<file path="src/rtl/conv_sequencer.sv">
// Address/strobe sequencer for a 3-row convolution pass: one weight fetch, N_ROWS row reads, N_ROWS-2 output writes.
// Optional macro CONV_SEQ_PERF_COUNT_EN builds the busy-cycle counter on cycle_count.
module conv_sequencer #(
   parameter int ADDR_W   = 12,
   parameter int N_ROWS   = 16,
   parameter int IN_BASE  = 0,
   parameter int OUT_BASE = 256,
   parameter int W_ADDR   = 0
) (
   input  logic              clk,
   input  logic              reset_b,
   input  logic              go,
   output logic              busy,
   output logic [ADDR_W-1:0] dut_wmem_read_address,
   output logic [ADDR_W-1:0] dut_sram_read_address,
   output logic              weight_load,
   output logic              row_load,
   output logic              dut_sram_write_enable,
   output logic [ADDR_W-1:0] dut_sram_write_address,
   output logic              done,
   output logic [15:0]       cycle_count
);

   typedef enum logic [2:0] {IDLE, FETCH_W, STREAM, DRAIN, DONE} state_t;

   localparam logic [ADDR_W-1:0] LAST_ROW = ADDR_W'(N_ROWS - 1);
   localparam logic [ADDR_W-1:0] IN_B     = ADDR_W'(IN_BASE);
   localparam logic [ADDR_W-1:0] OUT_B    = ADDR_W'(OUT_BASE);
   localparam logic [ADDR_W-1:0] W_A      = ADDR_W'(W_ADDR);
   localparam logic [ADDR_W-1:0] ONE      = ADDR_W'(1);
   localparam logic [ADDR_W-1:0] TWO      = ADDR_W'(2);

   state_t            state;
   logic [ADDR_W-1:0] r;          // row whose address is currently on the read port
   logic [ADDR_W-1:0] load_row;   // row whose data is being shifted in this cycle
   logic              last_write; // the write on the port now is the final one

   always_ff @(posedge clk or negedge reset_b) begin
      if (!reset_b) begin
         state                  <= IDLE;
         r                      <= '0;
         load_row               <= '0;
         last_write             <= 1'b0;
         busy                   <= 1'b0;
         dut_wmem_read_address  <= '0;
         dut_sram_read_address  <= '0;
         weight_load            <= 1'b0;
         row_load               <= 1'b0;
         dut_sram_write_enable  <= 1'b0;
         dut_sram_write_address <= '0;
         done                   <= 1'b0;
      end else begin
         weight_load           <= 1'b0;
         row_load              <= 1'b0;
         dut_sram_write_enable <= 1'b0;
         done                  <= 1'b0;
         last_write            <= row_load && (load_row == LAST_ROW);

         // A write trails its row load by one cycle; the first two rows only prime the window.
         if (row_load && (load_row >= TWO)) begin
            dut_sram_write_enable  <= 1'b1;
            dut_sram_write_address <= OUT_B + load_row - TWO;
         end

         case (state)
            IDLE: begin
               if (go) begin
                  state                 <= FETCH_W;
                  busy                  <= 1'b1;
                  r                     <= '0;
                  dut_wmem_read_address <= W_A;
               end
            end
            FETCH_W: begin
               state                 <= STREAM;
               weight_load           <= 1'b1;
               dut_sram_read_address <= IN_B + r;
            end
            STREAM: begin
               row_load <= 1'b1;
               load_row <= r;
               if (r == LAST_ROW) begin
                  state <= DRAIN;
               end else begin
                  r                     <= r + ONE;
                  dut_sram_read_address <= IN_B + r + ONE;
               end
            end
            DRAIN: begin
               if (last_write) begin
                  state <= DONE;
                  done  <= 1'b1;
               end
            end
            DONE: begin
               state <= IDLE;
               busy  <= 1'b0;
            end
            default: begin
               state <= IDLE;
               busy  <= 1'b0;
            end
         endcase
      end
   end

`ifdef CONV_SEQ_PERF_COUNT_EN
   logic [15:0] count;

   always_ff @(posedge clk or negedge reset_b) begin
      if (!reset_b) begin
         count <= '0;
      end else if (state == IDLE && go) begin
         count <= '0;
      end else if (busy && count != 16'hFFFF) begin
         count <= count + 16'd1;
      end
   end

   assign cycle_count = count;
`else
   assign cycle_count = '0;
`endif

endmodule

</file>
<file path="config.mk">
export PLATFORM = asap7
export DESIGN_NAME = conv_sequencer
export DESIGN_NICKNAME = d
export VERILOG_FILES = /design/src/rtl/conv_sequencer.sv
export SDC_FILE = /design/constraint.sdc
export NUM_CORES = 1
export LEC_CHECK = 0
export ABC_CLOCK_PERIOD_IN_PS = 302
export BUFFER_PORTS_ARGS = -buffer_cell BUFx2_ASAP7_75t_R
export CAP_MARGIN = 20
export CORE_MARGIN = 1.2
export CORE_UTILIZATION = 55
export CORNER = TC
export DETAILED_ROUTE_END_ITERATION = 7
export PLACE_DENSITY = 0.8
export SETUP_SLACK_MARGIN = 10.0
export SYNTH_ARGS = -nofsm -noshare
export SYNTH_HDL_FRONTEND = slang
export SYNTH_SLANG_ARGS = --single-unit
</file>
<file path="constraint.sdc">
# times in ps, capacitances in fF
create_clock -name clk -period 302 [get_ports clk]
set_input_delay 0 -clock clk [delete_from_list [all_inputs] [get_ports clk]]
set_output_delay 0 -clock clk [all_outputs]
set_load 1 [all_outputs]
</file>
==> run_results.csv, run 1 <==
group,metric,value,unit
timing,whs,-0.916,ps
floorplanning,start_util,57.6,%
power,p_per_area,19300,nW/um^2
clock_tree,cts_tree,"done",
synthesis,ys.flop_type,"DFFASRHQNx1",
timing,tns,0,ps
clock_tree,cts_resized,0,
synthesis,yosys_warnings,1,
run_status,failed_checks,"negative hold slack",
drt,dr.pass1.iters,3,
synthesis,synth_top_area_share,45.6,%
clock_tree,htreeDepth,3,
drt,drt_iter0_drc,48,
cells_and_area,antenna_cells,0,
placed_design,place_area,53.2,um^2
clock_tree,cts_setup_buffers,0,
run,max_cap_viol_count,0,
hold_path,hp-class,"in -> async",
critical_path,worstPathMaxFanout,9,
placed_design,io_buffer_count,31,
clock_tree,root_buffer,"BUFx2",
synthesis,avgSynthCellArea,0.144,um^2
critical_path,crit_type,"reg -> reg",
clock_tree,clk_pin_slew,31,ps
drt,finalWirelength,861,um
placed_design,hpwlAfterDp,634,um
critical_path,cp_slowest_cell,"OR5x1",
cells_and_area,n_fill_cell,453,
critical_path,cp.required,344,ps
power,peakVddDrop,4.99,mV
synthesis,synth_seq_cells,57,
synthesis,yosysTopAreaCell,"DFFASRHQNx1",
timing,rsz0062_at_grt,"false",
global_routing,grt_start_max_net_pins,58,
power,finalPower,1.06,mW
critical_path,startpoint_type,"flop",
drt,route.m3.wl,421,um
critical_path,crit_path_start,"r[0]$_DFFE_PN0P_",
drt,wl_m4,85,um
critical_path,cp.arrival,321,ps
run_status,outcome,"complete, but fails checks",
global_routing,grt_use_total,8.01,%
floorplanning,die_area,136,um^2
clock_tree,clock_latency,63,ps
timing,timing.fmax,3580,MHz
synthesis,seq_area_frac_synth,45.6,%
clock_tree,cts_buffer_depth,2,
timing,fin_skew,6.36,ps
critical_path,worstPathCellList,"OR5x1, OR3x1, XNOR2x1, AOI221x1",
synthesis,yosysUniqueCellTypes,41,
timing,relSlewSlack,22.7,%
global_routing,grt_pass1_wl,1.41,mm
synthesis,ys_async_sr_fraction,100,%
drt,drc_errors,0,
floorplanning,core.rowCount,33,
floorplanning,ios,60,
cells_and_area,fin_area,55.0,um^2
drt,wl_per_cell,1.71,um
placed_design,place.gp.congestion,0.542,
floorplanning,die_width,11.7,um
timing,min_period,279,ps
clock_tree,cts_made_buffers,9,
floorplanning,die_y,11.7,um
critical_path,cpPeakStageDelay,83,ps
clock_tree,cts_sinks,57,
critical_path,rr_startpoint,"r[0]$_DFFE_PN0P_",
cells_and_area,seq_area,21.6,um^2
global_routing,grt_pass1_vias,2987,
cells_and_area,syn2layout_area_growth,16.0,%
timing,final_hold_viol_count,1,
cells_and_area,final_cell_mix,"57 x DFFASRHQNx1, 57 x TIEHIx1, 44 x BUFx2",
synthesis,synth_top_cells_by_area,"DFFASRHQNx1 46%, BUFx2 5.2%, OA21x2 4.7%",
synthesis,syn_area,47.4,um^2
drt,vias,3224,
floorplanning,core_area,82.3,um^2
timing,finalSetupViolations,0,
timing,drv_slew,0,
cells_and_area,drive_gt1_share,32.0,%
synthesis,syn_inst,330,
drt,wl_m2,314,um
critical_path,path_delay_family,"simple AND/OR/NAND/NOR gates",
timing,tightest_slew,247,ps
global_routing,overflow,0,
cells_and_area,multiInputGateArea,19.9,um^2
drt,viasPerCell,6.41,
power,p_leak,38.5,nW
critical_path,end_kind,"flop",
critical_path,critPathBufInv,0,
timing,period_share,92.4,%
drt,postRouteAntennaNets,0,
cells_and_area,nets,435,
-- kinds of logic (layout without fill, tap and decap cells) --
| family | count (synthesis) | in the layout | share of synthesized area (%) |
|---|---|---|---|
| other | 2 | 85 | 0.185 |
| buffers and inverters | 92 | 116 | 12.3 |
| AOI/OAI and AO/OA | 76 | 76 | 19.4 |
| xor gates and xnor gates | 15 | 15 | 5.11 |
| and+or+nand+nor | 88 | 88 | 17.5 |
| DFF | 57 | 57 | 45.6 |
-- timing repair --
item	CTS	global route
hold buffers	3	0
endpoints found under the setup margin	0	0
endpoints found under the hold margin	59	0
-- power by group --
group          internal, mW  switching [mW]  total [mW]
Sequential            0.325          0.0694       0.395
Combinational         0.266           0.236       0.503
Clock                0.0759          0.0863       0.162
-- worst reg2reg max path, stage delays in order, from the launching register on --
cell         delay [ps]
DFFASRHQNx1          79
OR5x1                83
OR3x1                55
XNOR2x1              27
AOI221x1             16
-- registers in the layout, summed over array words and instances (netlist names) --
register	count
dut_sram_write_enable	1
weight_load	1
state	3
r	12
last_write	1
load_row	12
busy	1
dut_sram_write_address	12
done	1
row_load	1
dut_sram_read_address	12
-- synth_stat cells, types with 2 or more instances --
master and count:
BUFx2 34, AO21x1 16, BUFx6f 3, OR2x2 5
NAND2x1 14, INVx2 2, AND4x1 7, NOR3x1 2
OA211x2 5, OR3x1 13, OAI21x1 4, OR5x1 3
AO211x2 2, AND2x2 15, OA21x2 22, AO32x1 2
BUFx3 6, OAI22x1 2, BUFx4f 2, DFFASRHQNx1 57
AOI21x1 9, NOR2x1 10, XOR2x2 5, AOI221x1 3
AO22x1 2, XNOR2x2 9, OR4x1 8, INVx3 2
INVx1 43, AOI22x1 5, AND3x1 8
-- metal layers --
metal	GRT usage, %	part of all wire [%]	vias to the layer above
M2	17.7	36	1768
M7	0	0	-
M6	0	0	0
M3	16.2	49	219
M5	3.37	4.6	0
M4	2.03	9.9	46
M1	-	-	1191
-- path summary, 6_finish.rpt --
path	depth (start not counted)	slack [ps]	to
worst max-delay path	4	23	dut_sram_read_address[11]$_DFFE_PN0P_
worst min-delay path	2	-0.9	dut_sram_write_address[2]$_DFFE_PN0P_
worst max register to register	4	23	dut_sram_read_address[11]$_DFFE_PN0P_
worst min register to register	1	56	dut_sram_write_address[3]$_DFFE_PN0P_
max in group asynchronous	2	253	dut_sram_read_address[3]$_DFFE_PN0P_
min in group clk	5	7	busy$_DFFE_PN0P_
-- through the flow --
step	util, %	worst slack, ps	std cells
2_1_floorplan	-	30.9	413
3_3_place_gp	64.6	32.2	484
3_5_place_dp	64.6	28.0	484
4_1_cts	66.8	26.2	503
5_1_grt	66.8	18.7	503
6_report	66.8	23.0	503
-- area by class of cell --
cell class	instances	share of cell area [%]
clock inverters	3	0.451
clock buffers	13	2.39
tie cells	85	6.76
multi-input cells	179	36.2
flip-flops and latches	57	39.3
inverters	47	3.90
repair buffers	53	7.53
well taps	66	3.50
No activity file was read; power rests on OpenSTA's default activity.
==> run 2: changes to the inputs <==
--- a/config.mk
+++ b/config.mk
@@ -5,11 +5,12 @@
 export SDC_FILE = /design/constraint.sdc
 export NUM_CORES = 1
 export LEC_CHECK = 0
-export ABC_CLOCK_PERIOD_IN_PS = 302
+export ABC_CLOCK_PERIOD_IN_PS = 230
 export BUFFER_PORTS_ARGS = -buffer_cell BUFx2_ASAP7_75t_R
 export CAP_MARGIN = 20
+export CORE_ASPECT_RATIO = 0.7
 export CORE_MARGIN = 1.2
-export CORE_UTILIZATION = 55
+export CORE_UTILIZATION = 52
 export CORNER = TC
 export DETAILED_ROUTE_END_ITERATION = 7
 export PLACE_DENSITY = 0.8
==> constraint.sdc (replaced) <==
# times in ps, capacitances in fF
create_clock -name clk -period 230 [get_ports clk]
set_input_delay 0 -clock clk [delete_from_list [all_inputs] [get_ports clk]]
set_output_delay 0 -clock clk [all_outputs]
set_load 1 [all_outputs]
==> run_results.csv, run 2 (synthesis results as in run 1) <==
group,metric,value,unit
run_status,outcome,"complete, but fails checks",
run_status,failed_checks,"negative setup slack",
drt,wl_m2,395,um
placed_design,place_area,56.9,um^2
global_routing,grt_pass1_vias,3154,
drt,wl_per_cell,1.84,um
critical_path,cp.arrival,302,ps
floorplanning,start_util,53.4,%
timing,fin_skew,3.58,ps
critical_path,worstPathMaxFanout,4,
timing,min_period,257,ps
critical_path,crit_type,"reg -> reg",
placed_design,place.gp.congestion,0.566,
timing,finalSetupViolations,25,
floorplanning,ios,60,
global_routing,grt_start_max_net_pins,35,
clock_tree,clk_pin_slew,19,ps
placed_design,io_buffer_count,31,
power,p_leak,54.0,nW
clock_tree,cts_buffer_depth,2,
drt,viasPerCell,6.40,
clock_tree,cts_sinks,57,
floorplanning,die_area,143,um^2
floorplanning,die_y,10.4,um
cells_and_area,nets,491,
timing,drv_slew,0,
timing,rsz0062_at_grt,"true",
global_routing,grt_pass1_wl,1.60,mm
timing,tightest_slew,108,ps
clock_tree,htreeDepth,3,
floorplanning,core.rowCount,29,
critical_path,cp.required,274,ps
drt,route.m3.wl,463,um
timing,tns,-520,ps
drt,postRouteAntennaNets,0,
timing,worst_slack,-27.4,ps
critical_path,startpoint_type,"flop",
global_routing,overflow,0,
drt,drt_iter0_drc,58,
cells_and_area,antenna_cells,0,
hold_path,hp-class,"in -> async",
drt,vias,3521,
power,peakVddDrop,6.28,mV
cells_and_area,fin_area,62.5,um^2
clock_tree,cts_made_buffers,9,
timing,relSlewSlack,66.4,%
drt,drc_errors,0,
cells_and_area,drive_gt1_share,43.5,%
clock_tree,root_buffer,"BUFx4",
cells_and_area,final_core_util,70.4,%
drt,wl_m4,116,um
timing,period_share,112,%
timing,final_hold_viol_count,0,
drt,dr.pass1.iters,4,
power,p_per_area,25700,nW/um^2
run,max_cap_viol_count,0,
drt,finalWirelength,1.01,mm
timing,timing.fmax,3880,MHz
clock_tree,cts_tree,"done",
floorplanning,die_width,13.8,um
floorplanning,core_area,88.8,um^2
cells_and_area,final_cell_mix,"57 x DFFASRHQNx1, 57 x TIEHIx1, 54 x BUFx3",
critical_path,end_kind,"flop",
cells_and_area,syn2layout_area_growth,32.0,%
global_routing,grt_use_total,8.70,%
clock_tree,clock_latency,61,ps
placed_design,hpwlAfterDp,742,um
[run 2: changes by cell type in the layout (fill, tap and decap cells not counted), moves of 3 or more]
cell     change
BUFx12f      +3
BUFx2        -6
BUFx3       +35
BUFx4        +9
BUFx6f      +14
NAND2x1      -8
NAND2x2      +8
[run 2: area by class of cell]
class	count	area, um^2
clock buffers	14	1.75
clock inverters	1	0.0729
fillers	443	26.2
inverters	47	2.23
multi-input cells	180	21.2
flip-flops and latches	57	21.6
well taps	58	1.69
tie cells	85	3.72
repair buffers	108	10.2
[run 2: repair_timing]
action | 4_1_cts | 5_1_grt
cloned | 0 | 1
setup endpoints to repair | 38 | 40
pin swaps | 25 | 12
gates resized for setup | 21 | 9
setup buffers | 7 | 9
hold buffers | 6 | 0
hold endpoints to repair | 24 | 0
[run 2: critical path, cell delays in order, from the launching register on]
cell and delay, ps:
DFFASRHQNx1 65, BUFx3 25, AND4x1 33, BUFx3 21, AND5x2 37, BUFx6f 21, OR3x1 16, OA21x2 22
[run 2: where the power goes]
group | internal (mW) | total, mW | switching (mW)
clock | 0.141 | 0.244 | 0.103
combinational | 0.468 | 0.867 | 0.399
sequential | 0.428 | 0.494 | 0.0652
[run 2: final timing paths]
kind	start	slack [ps]	cells after the start	to
setup / recovery	r[4]$_DFFE_PN0P_	-27	7	r[0]$_DFFE_PN0P_
hold / removal	reset_b	2	5	dut_sram_read_address[7]$_DFFE_PN0P_
setup reg to reg	r[4]$_DFFE_PN0P_	-27	7	r[0]$_DFFE_PN0P_
hold reg to reg	dut_sram_write_address[3]$_DFFE_PN0P_	57	1	dut_sram_write_address[3]$_DFFE_PN0P_
max in group asynchronous	reset_b	181	5	weight_load$_DFF_PN0_
min in group clk	go	14	5	busy$_DFFE_PN0P_
[run 2: metal layers]
metal,part of all wire [%],track usage (%)
M4,11,4.00
M6,0.49,0
M5,3.3,2.49
M2,39,20.9
M3,46,15.5
M7,0,0
[run 2: metrics by stage]
stage | hold slack [ps] | std cells | power [mW] | setup slack [ps]
floorplan | -21.2 | 413 | 1.07 | -30.1
global placement | 20.5 | 512 | 1.27 | -23.7
detailed placement | 21.0 | 512 | 1.28 | -22.6
CTS | 1.99 | 540 | 1.58 | -23.4
global route | 1.85 | 550 | 1.66 | -31.8
finish | 1.57 | 550 | 1.60 | -27.4
==> run 3: changes to the inputs <==
--- a/config.mk
+++ b/config.mk
@@ -13,7 +13,9 @@
 export CORE_UTILIZATION = 52
 export CORNER = TC
 export DETAILED_ROUTE_END_ITERATION = 7
+export MAX_ROUTING_LAYER = M5
 export PLACE_DENSITY = 0.8
+export RECOVER_POWER = 100
 export SETUP_SLACK_MARGIN = 10.0
 export SYNTH_ARGS = -nofsm -noshare
 export SYNTH_HDL_FRONTEND = slang
==> run_results.csv, run 3 (synthesis results as in run 1) <==
group,metric,value,unit
timing,timing.fmax,3880,MHz
hold_path,hp-class,"in -> reg",
timing,fin_skew,4.50,ps
floorplanning,die_y,10.4,um
drt,viasPerCell,6.47,
critical_path,cpPeakStageDelay,65,ps
power,p_per_area,26100,nW/um^2
drt,wl_m4,108,um
run_status,outcome,"complete, but fails checks",
timing,period_share,112,%
clock_tree,cts_made_buffers,9,
hold_path,holdPathStages,5,
timing,final_hold_viol_count,0,
placed_design,place_ws,-25.0,ps
power,p_leak,51.4,nW
critical_path,cp.arrival,301,ps
timing,rsz0062_at_grt,"true",
hold_path,hold_end,"busy$_DFFE_PN0P_",
power,peakVddDrop,6.17,mV
critical_path,cp_common_cell,"BUFx6f",
critical_path,path_delay_family,"buffers and inverters",
drt,drc_errors,0,
drt,route.m3.wl,444,um
drt,postRouteAntennaNets,0,
drt,wl_m2,394,um
critical_path,worstPathMaxFanout,9,
timing,worst_slack,-27.7,ps
run,max_cap_viol_count,0,
placed_design,hpwlAfterDp,746,um
critical_path,startpoint_type,"flop",
clock_tree,cts_tree,"done",
global_routing,overflow,0,
clock_tree,clock_latency,62,ps
cells_and_area,nets,490,
global_routing,grt_pass1_wl,1.57,mm
clock_tree,root_buffer,"BUFx4",
critical_path,rr_startpoint,"state[1]$_DFFE_PN0P_",
critical_path,worstPathCellList,"BUFx6f, INVx3, OR3x1, BUFx6f, INVx2, OA21x2, AO211x2",
hold_path,min_from,"go",
floorplanning,core.rowCount,29,
timing,tightest_slew,156,ps
timing,drv_slew,0,
critical_path,cp.required,274,ps
cells_and_area,syn2layout_area_growth,29.9,%
critical_path,rr_endpoint,"dut_sram_read_address[4]$_DFFE_PN0P_",
global_routing,grt_pass1_vias,3120,
critical_path,rr_worst_depth,7,
cells_and_area,antenna_cells,0,
floorplanning,die_area,143,um^2
placed_design,dp.cells,512,
critical_path,rrSetupSlack,-28,ps
drt,dr.pass1.iters,4,
clock_tree,clk_pin_slew,19,ps
run_status,failed_checks,"negative setup slack",
clock_tree,cts_buffer_depth,2,
timing,min_period,258,ps
cells_and_area,final_core_util,69.3,%
timing,relSlewSlack,51.4,%
drt,vias,3557,
cells_and_area,drive_gt1_share,42.7,%
critical_path,end_kind,"flop",
critical_path,crit_type,"reg -> reg",
drt,wl_per_cell,1.79,um
critical_path,critPathBufInv,4,
floorplanning,die_width,13.8,um
timing,finalSetupViolations,42,
global_routing,grt_start_max_net_pins,35,
floorplanning,ios,60,
clock_tree,cts_sinks,57,
drt,finalWirelength,985,um
critical_path,cp_slowest_cell,"DFFASRHQNx1",
placed_design,place.gp.congestion,0.625,
global_routing,grt_use_total,11.2,%
clock_tree,htreeDepth,3,
floorplanning,core_area,88.8,um^2
cells_and_area,final_cells,550,
placed_design,io_buffer_count,31,
floorplanning,start_util,53.4,%
cells_and_area,final_cell_mix,"57 x DFFASRHQNx1, 57 x TIEHIx1, 52 x BUFx3",
drt,drt_iter0_drc,109,
[run 3: stage by stage]
step | TNS, ps | hold slack (ps) | area [um^2] | power (mW)
6_report | -610 | 13.9 | 61.6 | 1.61
3_3_place_gp | -469 | 20.5 | 56.9 | 1.27
5_1_grt | -877 | 10.9 | 61.6 | 1.66
2_1_floorplan | -491 | -21.2 | 51.7 | 1.07
4_1_cts | -439 | 3.35 | 60.7 | 1.58
3_5_place_dp | -502 | 21.2 | 56.9 | 1.28
[run 3: timing repair]
action,in CTS,in global routing
gates resized for setup,18,5
setup endpoints to repair,38,39
gates cloned,1,0
pin swaps,14,11
hold buffers,6,1
hold endpoints to repair,25,5
setup buffers,5,9
[run 3: worst max path at each step]
stage	from	endpoint	slack (ps)	cells after the start
after floorplan	r[1]$_DFFE_PN0P_	dut_sram_read_address[11]$_DFFE_PN0P_	-30	6
after global placement	r[4]$_DFFE_PN0P_	r[9]$_DFFE_PN0P_	-23	6
after detailed placement	r[4]$_DFFE_PN0P_	r[9]$_DFFE_PN0P_	-25	6
after CTS	r[4]$_DFFE_PN0P_	r[1]$_DFFE_PN0P_	-25	6
after global routing	r[4]$_DFFE_PN0P_	r[1]$_DFFE_PN0P_	-34	6
final	state[1]$_DFFE_PN0P_	dut_sram_read_address[4]$_DFFE_PN0P_	-28	7
[run 3: layer usage]
layer  track usage (%)  vias up  part of all wire (%)
M5                2.61        0                   3.8
M6                   -        0                     0
M3                15.3      252                    45
M1                   -     1300                     -
M2                21.5     1959                    40
M7                   -        -                     0
M4                3.09       46                    11
[run 3: worst register-to-register path, stage by stage (launching register included)]
cell and delay (ps):
DFFASRHQNx1 65, BUFx6f 26, INVx3 15, OR3x1 33, BUFx6f 23, INVx2 24
OA21x2 29, AO211x2 26
[run 3: area by class of cell]
type | count | area (um^2)
clock buffer | 13 | 1.60
clock inverter | 3 | 0.233
fill | 453 | 27.2
inverter | 47 | 2.14
multi-input combinational | 179 | 20.8
sequential | 57 | 21.6
tap | 58 | 1.69
tie | 85 | 3.72
timing repair buffer | 108 | 9.78
[run 3: power breakdown]
part	internal, mW	switching (mW)
clock network	0.134	0.112
registers	0.428	0.0628
logic	0.473	0.396
total	1.03	0.570
